File: src/rtl/sam_ctrl_pkg.sv
// Shared definitions for the SAM sequencer: state encoding, opcodes and control-word bit positions.
package sam_ctrl_pkg;

    localparam int CW_W = 22;

    typedef enum logic [4:0] {
        ST_RST   = 5'd0,
        ST_F0    = 5'd1,
        ST_F1    = 5'd2,
        ST_FW    = 5'd3,
        ST_FL    = 5'd4,
        ST_F3    = 5'd5,
        ST_DEC   = 5'd6,
        ST_RQ    = 5'd7,
        ST_RL    = 5'd8,
        ST_LD0   = 5'd9,
        ST_LD1   = 5'd10,
        ST_AD0   = 5'd11,
        ST_AD1   = 5'd12,
        ST_EXW   = 5'd13,
        ST_ST0   = 5'd14,
        ST_ST1   = 5'd15,
        ST_ST_WR = 5'd16,
        ST_BR    = 5'd17
    } state_t;

    localparam logic [1:0] OP_LOAD  = 2'b00;
    localparam logic [1:0] OP_STORE = 2'b01;
    localparam logic [1:0] OP_ADD   = 2'b10;
    localparam logic [1:0] OP_BRN   = 2'b11;

    localparam int B_PC_ABUS    = 21;
    localparam int B_IR_ABUS    = 20;
    localparam int B_MBR_ABUS   = 19;
    localparam int B_RBUS_AC    = 18;
    localparam int B_AC_ALUA    = 17;
    localparam int B_MBUS_ALUB  = 16;
    localparam int B_ALU_ADD    = 15;
    localparam int B_ALU_PASSB  = 14;
    localparam int B_MAR_ADDR   = 13;
    localparam int B_MBR_DATA   = 12;
    localparam int B_ABUS_IR    = 11;
    localparam int B_ABUS_MAR   = 10;
    localparam int B_DATA_MBR   = 9;
    localparam int B_RBUS_MBR   = 8;
    localparam int B_MBR_MBUS   = 7;
    localparam int B_PC_ZERO    = 6;
    localparam int B_PC_INC     = 5;
    localparam int B_ABUS_PC    = 4;
    localparam int B_RW         = 3;
    localparam int B_REQUEST    = 2;
    localparam int B_AC_RBUS    = 1;
    localparam int B_ALU_RBUS   = 0;

endpackage

File: src/rtl/sam_ctrl_rom.sv
// Combinational state -> control-word decoder for the SAM sequencer.
module sam_ctrl_rom
    import sam_ctrl_pkg::*;
(
    input  state_t            state,
    output logic [CW_W-1:0]   word
);

    always_comb begin
        // NOTE: default every bit first so no path through the case can infer a latch.
        word        = '0;
        word[B_RW]  = 1'b1;
        case (state)
            ST_F0:    begin word[B_PC_ABUS] = 1'b1; word[B_ABUS_MAR] = 1'b1; end
            ST_F1:    begin word[B_MAR_ADDR] = 1'b1; word[B_REQUEST] = 1'b1; word[B_PC_INC] = 1'b1; end
            ST_FW:    begin word[B_MAR_ADDR] = 1'b1; word[B_REQUEST] = 1'b1; end
            ST_FL:    word[B_DATA_MBR] = 1'b1;
            ST_F3:    begin word[B_MBR_ABUS] = 1'b1; word[B_ABUS_IR] = 1'b1; end
            ST_DEC:   begin word[B_IR_ABUS] = 1'b1; word[B_ABUS_MAR] = 1'b1; end
            ST_RQ:    begin word[B_MAR_ADDR] = 1'b1; word[B_REQUEST] = 1'b1; end
            ST_RL:    word[B_DATA_MBR] = 1'b1;
            ST_LD0:   begin word[B_MBR_MBUS] = 1'b1; word[B_MBUS_ALUB] = 1'b1; word[B_ALU_PASSB] = 1'b1; end
            ST_LD1:   begin word[B_ALU_PASSB] = 1'b1; word[B_ALU_RBUS] = 1'b1; end
            ST_AD0:   begin
                word[B_AC_ALUA]   = 1'b1;
                word[B_MBR_MBUS]  = 1'b1;
                word[B_MBUS_ALUB] = 1'b1;
                word[B_ALU_ADD]   = 1'b1;
            end
            ST_AD1:   begin word[B_ALU_ADD] = 1'b1; word[B_ALU_RBUS] = 1'b1; end
            ST_EXW:   word[B_RBUS_AC] = 1'b1;
            ST_ST0:   word[B_AC_RBUS] = 1'b1;
            ST_ST1:   word[B_RBUS_MBR] = 1'b1;
            ST_ST_WR: begin
                word[B_MAR_ADDR] = 1'b1;
                word[B_MBR_DATA] = 1'b1;
                word[B_REQUEST]  = 1'b1;
                word[B_RW]       = 1'b0;
            end
            ST_BR:    begin word[B_IR_ABUS] = 1'b1; word[B_ABUS_PC] = 1'b1; end
            default:  word[B_PC_ZERO] = 1'b1;
        endcase
    end

endmodule

File: src/rtl/sam_controller.sv
// Moore sequencer for the SAM accumulator machine; b is registered and decoded from the next state.
// Optional debug port `state` is enabled by defining SAM_CTRL_STATE_OUT_EN.
module sam_controller
    import sam_ctrl_pkg::*;
(
    input  logic              clk,
    input  logic              reset,
    input  logic              WAIT,
    input  logic              ir15,
    input  logic              ac15,
    input  logic              ir14,
    output logic [CW_W-1:0]   b
`ifdef SAM_CTRL_STATE_OUT_EN
    ,
    output logic [4:0]        state
`endif
);

    state_t            state_q;
    state_t            next_state;
    state_t            rom_state;
    logic [CW_W-1:0]   rom_word;
    logic [1:0]        opcode;

    assign opcode = {ir15, ir14};

    always_comb begin
        next_state = ST_RST;
        case (state_q)
            ST_RST:   next_state = ST_F0;
            ST_F0:    next_state = ST_F1;
            ST_F1:    next_state = ST_FW;
            ST_FW:    next_state = WAIT ? ST_FW : ST_FL;
            ST_FL:    next_state = ST_F3;
            ST_F3:    next_state = ST_DEC;
            ST_DEC: begin
                case (opcode)
                    OP_STORE: next_state = ST_ST0;
                    OP_BRN:   next_state = ac15 ? ST_BR : ST_F0;
                    default:  next_state = ST_RQ;
                endcase
            end
            ST_RQ:    next_state = WAIT ? ST_RQ : ST_RL;
            // Only LOAD and ADD reach RL, so IR[15] alone separates them.
            ST_RL:    next_state = ir15 ? ST_AD0 : ST_LD0;
            ST_LD0:   next_state = ST_LD1;
            ST_LD1:   next_state = ST_EXW;
            ST_AD0:   next_state = ST_AD1;
            ST_AD1:   next_state = ST_EXW;
            ST_EXW:   next_state = ST_F0;
            ST_ST0:   next_state = ST_ST1;
            ST_ST1:   next_state = ST_ST_WR;
            ST_ST_WR: next_state = WAIT ? ST_ST_WR : ST_F0;
            ST_BR:    next_state = ST_F0;
            default:  next_state = ST_RST;
        endcase
    end

    // Decode the state being entered so b changes on the same edge as the state.
    assign rom_state = reset ? ST_RST : next_state;

    sam_ctrl_rom u_rom (
        .state (rom_state),
        .word  (rom_word)
    );

    always_ff @(posedge clk) begin
        // NOTE: sequential state uses non-blocking assignments so every register sees pre-edge values.
        if (reset) begin
            state_q <= ST_RST;
        end else begin
            state_q <= next_state;
        end
        b <= rom_word;
    end

`ifdef SAM_CTRL_STATE_OUT_EN
    assign state = state_q;
`endif

endmodule

File: config.mk
export PLATFORM = asap7
export DESIGN_NAME = sam_controller
export DESIGN_NICKNAME = d
export VERILOG_FILES = /design/src/rtl/sam_ctrl_pkg.sv /design/src/rtl/sam_ctrl_rom.sv /design/src/rtl/sam_controller.sv
export SDC_FILE = /design/constraint.sdc
export NUM_CORES = 1
export LEC_CHECK = 0
export ABC_CLOCK_PERIOD_IN_PS = 270
export BUFFER_PORTS_ARGS = -buffer_cell BUFx3_ASAP7_75t_R
export CELL_PAD_IN_SITES_DETAIL_PLACEMENT = 0
export CELL_PAD_IN_SITES_GLOBAL_PLACEMENT = 2
export CORE_MARGIN = 2
export CORE_UTILIZATION = 32
export CORNER = TC
export CTS_CLUSTER_DIAMETER = 20
export DETAILED_ROUTE_END_ITERATION = 12
export PLACE_DENSITY = 0.85
export SLEW_MARGIN = 40
export SYNTH_ARGS = -nofsm -noshare
export SYNTH_HDL_FRONTEND = slang
export SYNTH_HIERARCHICAL = 1
export SYNTH_MINIMUM_KEEP_SIZE = 0
export SYNTH_SLANG_ARGS = --single-unit
File: constraint.sdc
# times in ps, capacitances in fF
create_clock -name clk -period 270 [get_ports clk]
set_input_delay 27 -clock clk [delete_from_list [all_inputs] [get_ports clk]]
set_output_delay 27 -clock clk [all_outputs]
set_load 1 [all_outputs]
# After elaboration in Yosys (flattened, before gate mapping)
# Index checks and enable logic that the tools add are counted.
dict set report totals {
  regBits 27
  latch_bits 0
  mem_bits_rw 0
  romBits 0
  inputBits 6
  out_inout_bits 22
  wordCells 77
  mem_count 0
}
dict set report op_classes {
  add_sub_neg 0
  n_mul 0
  div 0
  magnitude_cmp 0
  n_eq_ne 36
  shifts 0
  mux 27
  bitwise_logic 0
  n_reduce_logical 12
}
# cell count
set op_table {}
lappend op_table {{5-bit by 4-bit equality test with 1-bit output (second input constant)} 16}
lappend op_table {{5-bit case mux with 15 select lines} 1}
lappend op_table {{5-bit by 3-bit equality test with 1-bit output (second input constant)} 8}
lappend op_table {{5-bit by 2-bit equality test with 1-bit output (second input constant)} 4}
lappend op_table {{5-bit equality test (second input constant)} 4}
lappend op_table {{1-bit 2-to-1 mux} 19}
lappend op_table {{17-bit OR reduction} 1}
lappend op_table {{2-bit OR reduction} 8}
lappend op_table {{5-bit 2-to-1 mux} 3}
lappend op_table {{5-bit by 1-bit equality test with 1-bit output (second input constant)} 2}
lappend op_table {{5-bit case mux with 2 select lines} 1}
lappend op_table {{5-bit logical NOT} 1}
lappend op_table {{4-bit 2-to-1 mux} 1}
lappend op_table {{4-bit OR reduction} 1}
lappend op_table {{3-bit 2-to-1 mux} 1}
lappend op_table {{3-bit OR reduction} 1}
lappend op_table {{2-bit by 1-bit equality test with 1-bit output (second input constant)} 1}
lappend op_table {{2-bit equality test (second input constant)} 1}
lappend op_table {{2-bit 2-to-1 mux} 1}

# Depth between registers and ports, before layout
dict set report logic_depth {
  word_depth 7
  mapped_depth 10
  ltp_nobuf 7
}

# Hierarchy
# The synthesis kept the hierarchy.
# module instances cells_each area_each_um2 seq_area_each_um2
set by_module_without_submodules {}
lappend by_module_without_submodules {sam_controller 1 107 14.872 7.873}
lappend by_module_without_submodules {sam_ctrl_rom 1 51 5.278 0.000}

# Worst setup path after synthesis
# Ideal clock, no wire load.
dict set report synth_timing {
  kind {reg2reg}
  startpoint {register state_q[1]}
  endpoint {register b[13]}
  setup_time_ps 14.8
  arrival_ps 283.9
  required_time_ps 255.2
  setup_slack_ps -28.7
  path_stages_with_launch 10
  path_buffers 2
  synth_period_minus_slack_ps 298.7
  path_cell_list {DFFHQNx1 > BUFx12f > INVx1 > OA211x2 > OA21x2 > OA31x2 > INVx2 > AND4x1 > OA21x2 > BUFx2}
}
dict set report synth_between {
  elab_chain_cells 7
  elab_cells_between_ends 28
  classes_between {eq/ne: 21; mux: 3; reduce/logical: 4}
}
# element line_no
set synth_rtl {}
lappend synth_rtl {{start, declared} sam_controller.sv:19} ;# state_t state_q;
lappend synth_rtl {{start signal, assigned} sam_controller.sv:72} ;# state_q <= next_state;
lappend synth_rtl {{5-bit equality test (tied with other cells)} sam_controller.sv:29} ;# case (state_q)
lappend synth_rtl {{3-bit OR reduction (no source line) / 2-bit OR reduction (equally long branches)} n/a}
lappend synth_rtl {{5-bit case mux with 15 select lines (*)} sam_controller.sv:29}
lappend synth_rtl {{5-bit 2-to-1 mux (*)} n/a}
lappend synth_rtl {{named net rom_state[2]} sam_controller.sv:21} ;# state_t rom_state;
lappend synth_rtl {{5-bit by 2-bit equality test with 1-bit output (tied with other cells)} n/a}
lappend synth_rtl {{4-bit OR reduction (no source line) (*)} n/a}
lappend synth_rtl {{1-bit 2-to-1 mux (*)} n/a}
lappend synth_rtl {{named net rom_word[2]} sam_controller.sv:22} ;# logic [CW_W-1:0] rom_word;
lappend synth_rtl {{end signal, assigned} sam_controller.sv:74} ;# b <= rom_word;
lappend synth_rtl {{end, declared} sam_controller.sv:12} ;# output logic [CW_W-1:0] b
# The timed path passes the listed nets; every way through them passes the cells marked *.

# Final worst setup path
dict set report layout_timing {
  startpoint {register state_q[2]}
  endpoint {register b[6]}
}
dict set report layout_between {
  elab_chain_cells 7
  elab_cells_between_ends 41
  classes_between {eq/ne: 34; mux: 3; reduce/logical: 4}
}
# element line_no
set layout_rtl {}
lappend layout_rtl {{5-bit equality test (tied with other cells)} sam_controller.sv:29}
lappend layout_rtl {{3-bit OR reduction (no source line) / 2-bit OR reduction (equally long branches)} n/a}
lappend layout_rtl {{5-bit case mux with 15 select lines (*)} sam_controller.sv:29}
lappend layout_rtl {{5-bit 2-to-1 mux (*)} n/a}
lappend layout_rtl {{named net rom_state[0]} sam_controller.sv:21}
lappend layout_rtl {{5-bit by 1-bit equality test with 1-bit output (tied with other cells)} sam_ctrl_rom.sv:13} ;# case (state)
lappend layout_rtl {{17-bit OR reduction (no source line) (*)} n/a}
lappend layout_rtl {{1-bit 2-to-1 mux (*)} sam_ctrl_rom.sv:13}
lappend layout_rtl {{named net rom_word[6]} sam_controller.sv:22}
# Marked as above.

==> impl_results.md <==
- Final Setup Violations: 22
- Share of cells above drive strength 1: a little over half
- Placed wire-length estimate: between 300 and 400 µm
- Top post-synthesis cells by area: DFFHQNx1 39%, AND3x1 6.5%, INVx1 6.3%, OA21x2 4.6%, BUFx6f 4.3%
- Final hold violations: 0
- Post-route cell area: 26.1 µm²
- Die width: 11.9 µm
- Clock network latency to the later pin of the worst-skew pair: ~50 ps
- GRT Util Overall: roughly 3.3%
- DRC Markers: 0
- Post-synth top flop: DFFHQNx1
- Most frequent cells in the layout: 45 x BUFx3, 28 x INVx1, 27 x DFFHQNx1
- Largest net degree at the start of global routing: 15
- Post-route antenna net violation count: 0
- Crit share post-route: 109%
- Mapped cell area: 20.2 µm²
- Power Dens Cells: 9500 nW/µm²
- Crit Path Class: reg2reg
- Max incr delay on CP: 60 ps
- Total core area: slightly below 60 µm²
- Vias in the first global route: approximately 1,400
- M2 Wirelength: about 150 µm
- Final setup margin: -25.3 ps
- Routed wl M3: approximately 180 µm
- Setup Skew: 4.91 ps
- RSZ-0062 raised after global routing: true
- Final Max Slew Viols: 0
- Fmax: 3390 MHz
- Setup_tns: -456 ps
- Leak: ~28 nW
- Worst-Margin Slew: approximately 43 ps
- Buffers on Ports: 27
- WP data arrival: 335 ps
- Starting DRT DRC Count: 65
- First-pass GRT wire length: 627 µm
- HP Class: in2reg
- Worst path slowest cell: DFFHQNx1
- Routed wl M4: 37 µm
- Hold_buf cts: 0
- Crit path top cell by count: BUFx6f
- Initial Util: 34.0%
- Kind of start point of the critical path: register
- I/O pin count: 28
- Post-placement cell area: 25.0 µm²
- Area share of the largest cell type after synthesis: between 30% and 40%
- CTS buffer count: 3
- TritonCTS clock tree: built
- Routability cong.: 0.501
- Outcome: finished, violations left
- Most common cell after layout, fill and taps aside: BUFx3
- Worst-path fanout max: 10
- Post-synth net total: 164
- YS warnings: 33
- Shortest period the worst path allows: 295 ps
- DIE AREA: 142 µm²
- Clock Root Buffer: BUFx2
- CTS Buffer Depth: 2
- Peak VDD IR: 0.00192 V
- Failing checks: negative setup slack
- Max Cap Violations: 0
- Fin nets: 212
- Rows: 28
- CP endpoint kind: register
- Async SR Flop Fraction: 0%
- Vias per Instance: around 5.6
- Post-Route WL: 387 µm
- Crit-path cells: BUFx6f > NAND2x1 > NOR2x1 > OA211x2 > OA31x2 > BUFx6f > OR5x1 > INVx1 > AO21x2
- Ant diodes: 0
- DR vias: 1,461
- Seq cells post-synth: 27
- Register area share after synthesis: slightly below 40%
- Global route overflow: 0
- H-Tree Depth: 1
- Reg clk slew, reported paths: 43 ps
- Rel. slew slack: 86.5%
- Sinks on Clock Net: 27
- Synth unique cells: 34
- Synth Instances: ~160
- TritonRoute pass-1 iters: 3
- Die H: 11.9 µm
- CP required: slightly above 300 ps
- P&R area growth vs syn: 29.4%
- Syn avg cell area: 0.128 µm²
- Leading area contributor after synthesis: DFFHQNx1
- Per-cell routed wire length: 1.48 µm
- Power, Total: 248 µW
-- final timing paths --
kind / slack [ps] / cells past startpoint / to / startpoint
max: -25 / 9 / b[6] / state_q[2]
min: 37 / 4 / state_q[3] / reset
max reg2reg: -25 / 9 / b[6] / state_q[2]
min reg2reg: 132 / 4 / state_q[3] / state_q[4]
-- layer usage --
layer | vias up | global-route usage, % | share of wire (%)
M1 | 616 | - | -
M2 | 754 | 7.27 | 40
M3 | 80 | 6.74 | 47
M4 | 11 | 0.886 | 9.6
M5 | 0 | 1.29 | 3.1
M6 | 0 | 0 | 0
M7 | - | 0 | 0
-- where the power goes --
group,internal [mW],switching (mW),leakage [nW]
clock network,0.0152,0.0327,0.273
registers,0.127,0.00190,5.97
logic,0.0385,0.0326,21.9
-- critical path: cells and delay by family (launching register included) --
kind	cells	cell delay [ps]
AO/OA/AOI/OAI	3	82
AND/OR/NAND/NOR	3	81
flip-flops	1	60
buffers and inverters	3	59
-- Yosys cell counts, types with 2 or more instances --
cell / instances
NOR2x1: 4
AND4x2: 6
AND3x1: 15
INVx2: 10
AND2x2: 2
BUFx6f: 6
OR2x2: 2
XOR2x2: 2
OA21x2: 9
AND4x1: 7
DFFHQNx1: 27
OR5x1: 3
NAND2x1: 2
INVx3: 2
INVx1: 29
BUFx2: 4
OA211x2: 5
OA31x2: 3
AND5x1: 3
AO21x1: 3
-- stage by stage --
step                utilization, %  instances  hold slack [ps]  setup slack (ps)
finish                        44.0        261             37.4             -25.3
global route                  44.0        261             38.4             -33.1
CTS                           43.9        261             35.3             -24.1
detailed placement            42.3        252             79.2             -25.7
global placement              42.3        252             78.6             -21.2
floorplan                        -        158             46.6             -21.5
-- area by class of cell --
type / instances / area [µm²]
well taps: 56 / 1.63
flip-flops and latches: 27 / 7.87
repair buffers: 55 / 5.34
fillers: 300 / 33.1
clock buffers: 4 / 0.292
multi-input cells: 78 / 8.88
inverters: 41 / 2.06
-- cells by family after synthesis --
| family | Yosys count | share of synthesized area [%] |
|---|---|---|
| DFF | 27 | 39.1 |
| buffers and inverters | 54 | 18.0 |
| xor gates and xnor gates | 4 | 3.26 |
| and+or+nand+nor | 49 | 25.2 |
| AOI/OAI and AO/OA | 24 | 14.5 |
-- sequential cells by signal, summed over array words and instances (netlist names) --
| name | cells |
|---|---|
| b | 22 |
| state_q | 5 |
-- what timing repair did --
item                                   in CTS  in global routing
gates cloned                                1                  0
setup buffers                               4                  0
pin swaps                                   2                  1
resized for setup                           3                  3
endpoints found under the hold margin       0                  0
setup endpoints to repair                  22                 22
No activity file was read; power rests on OpenSTA's default activity.
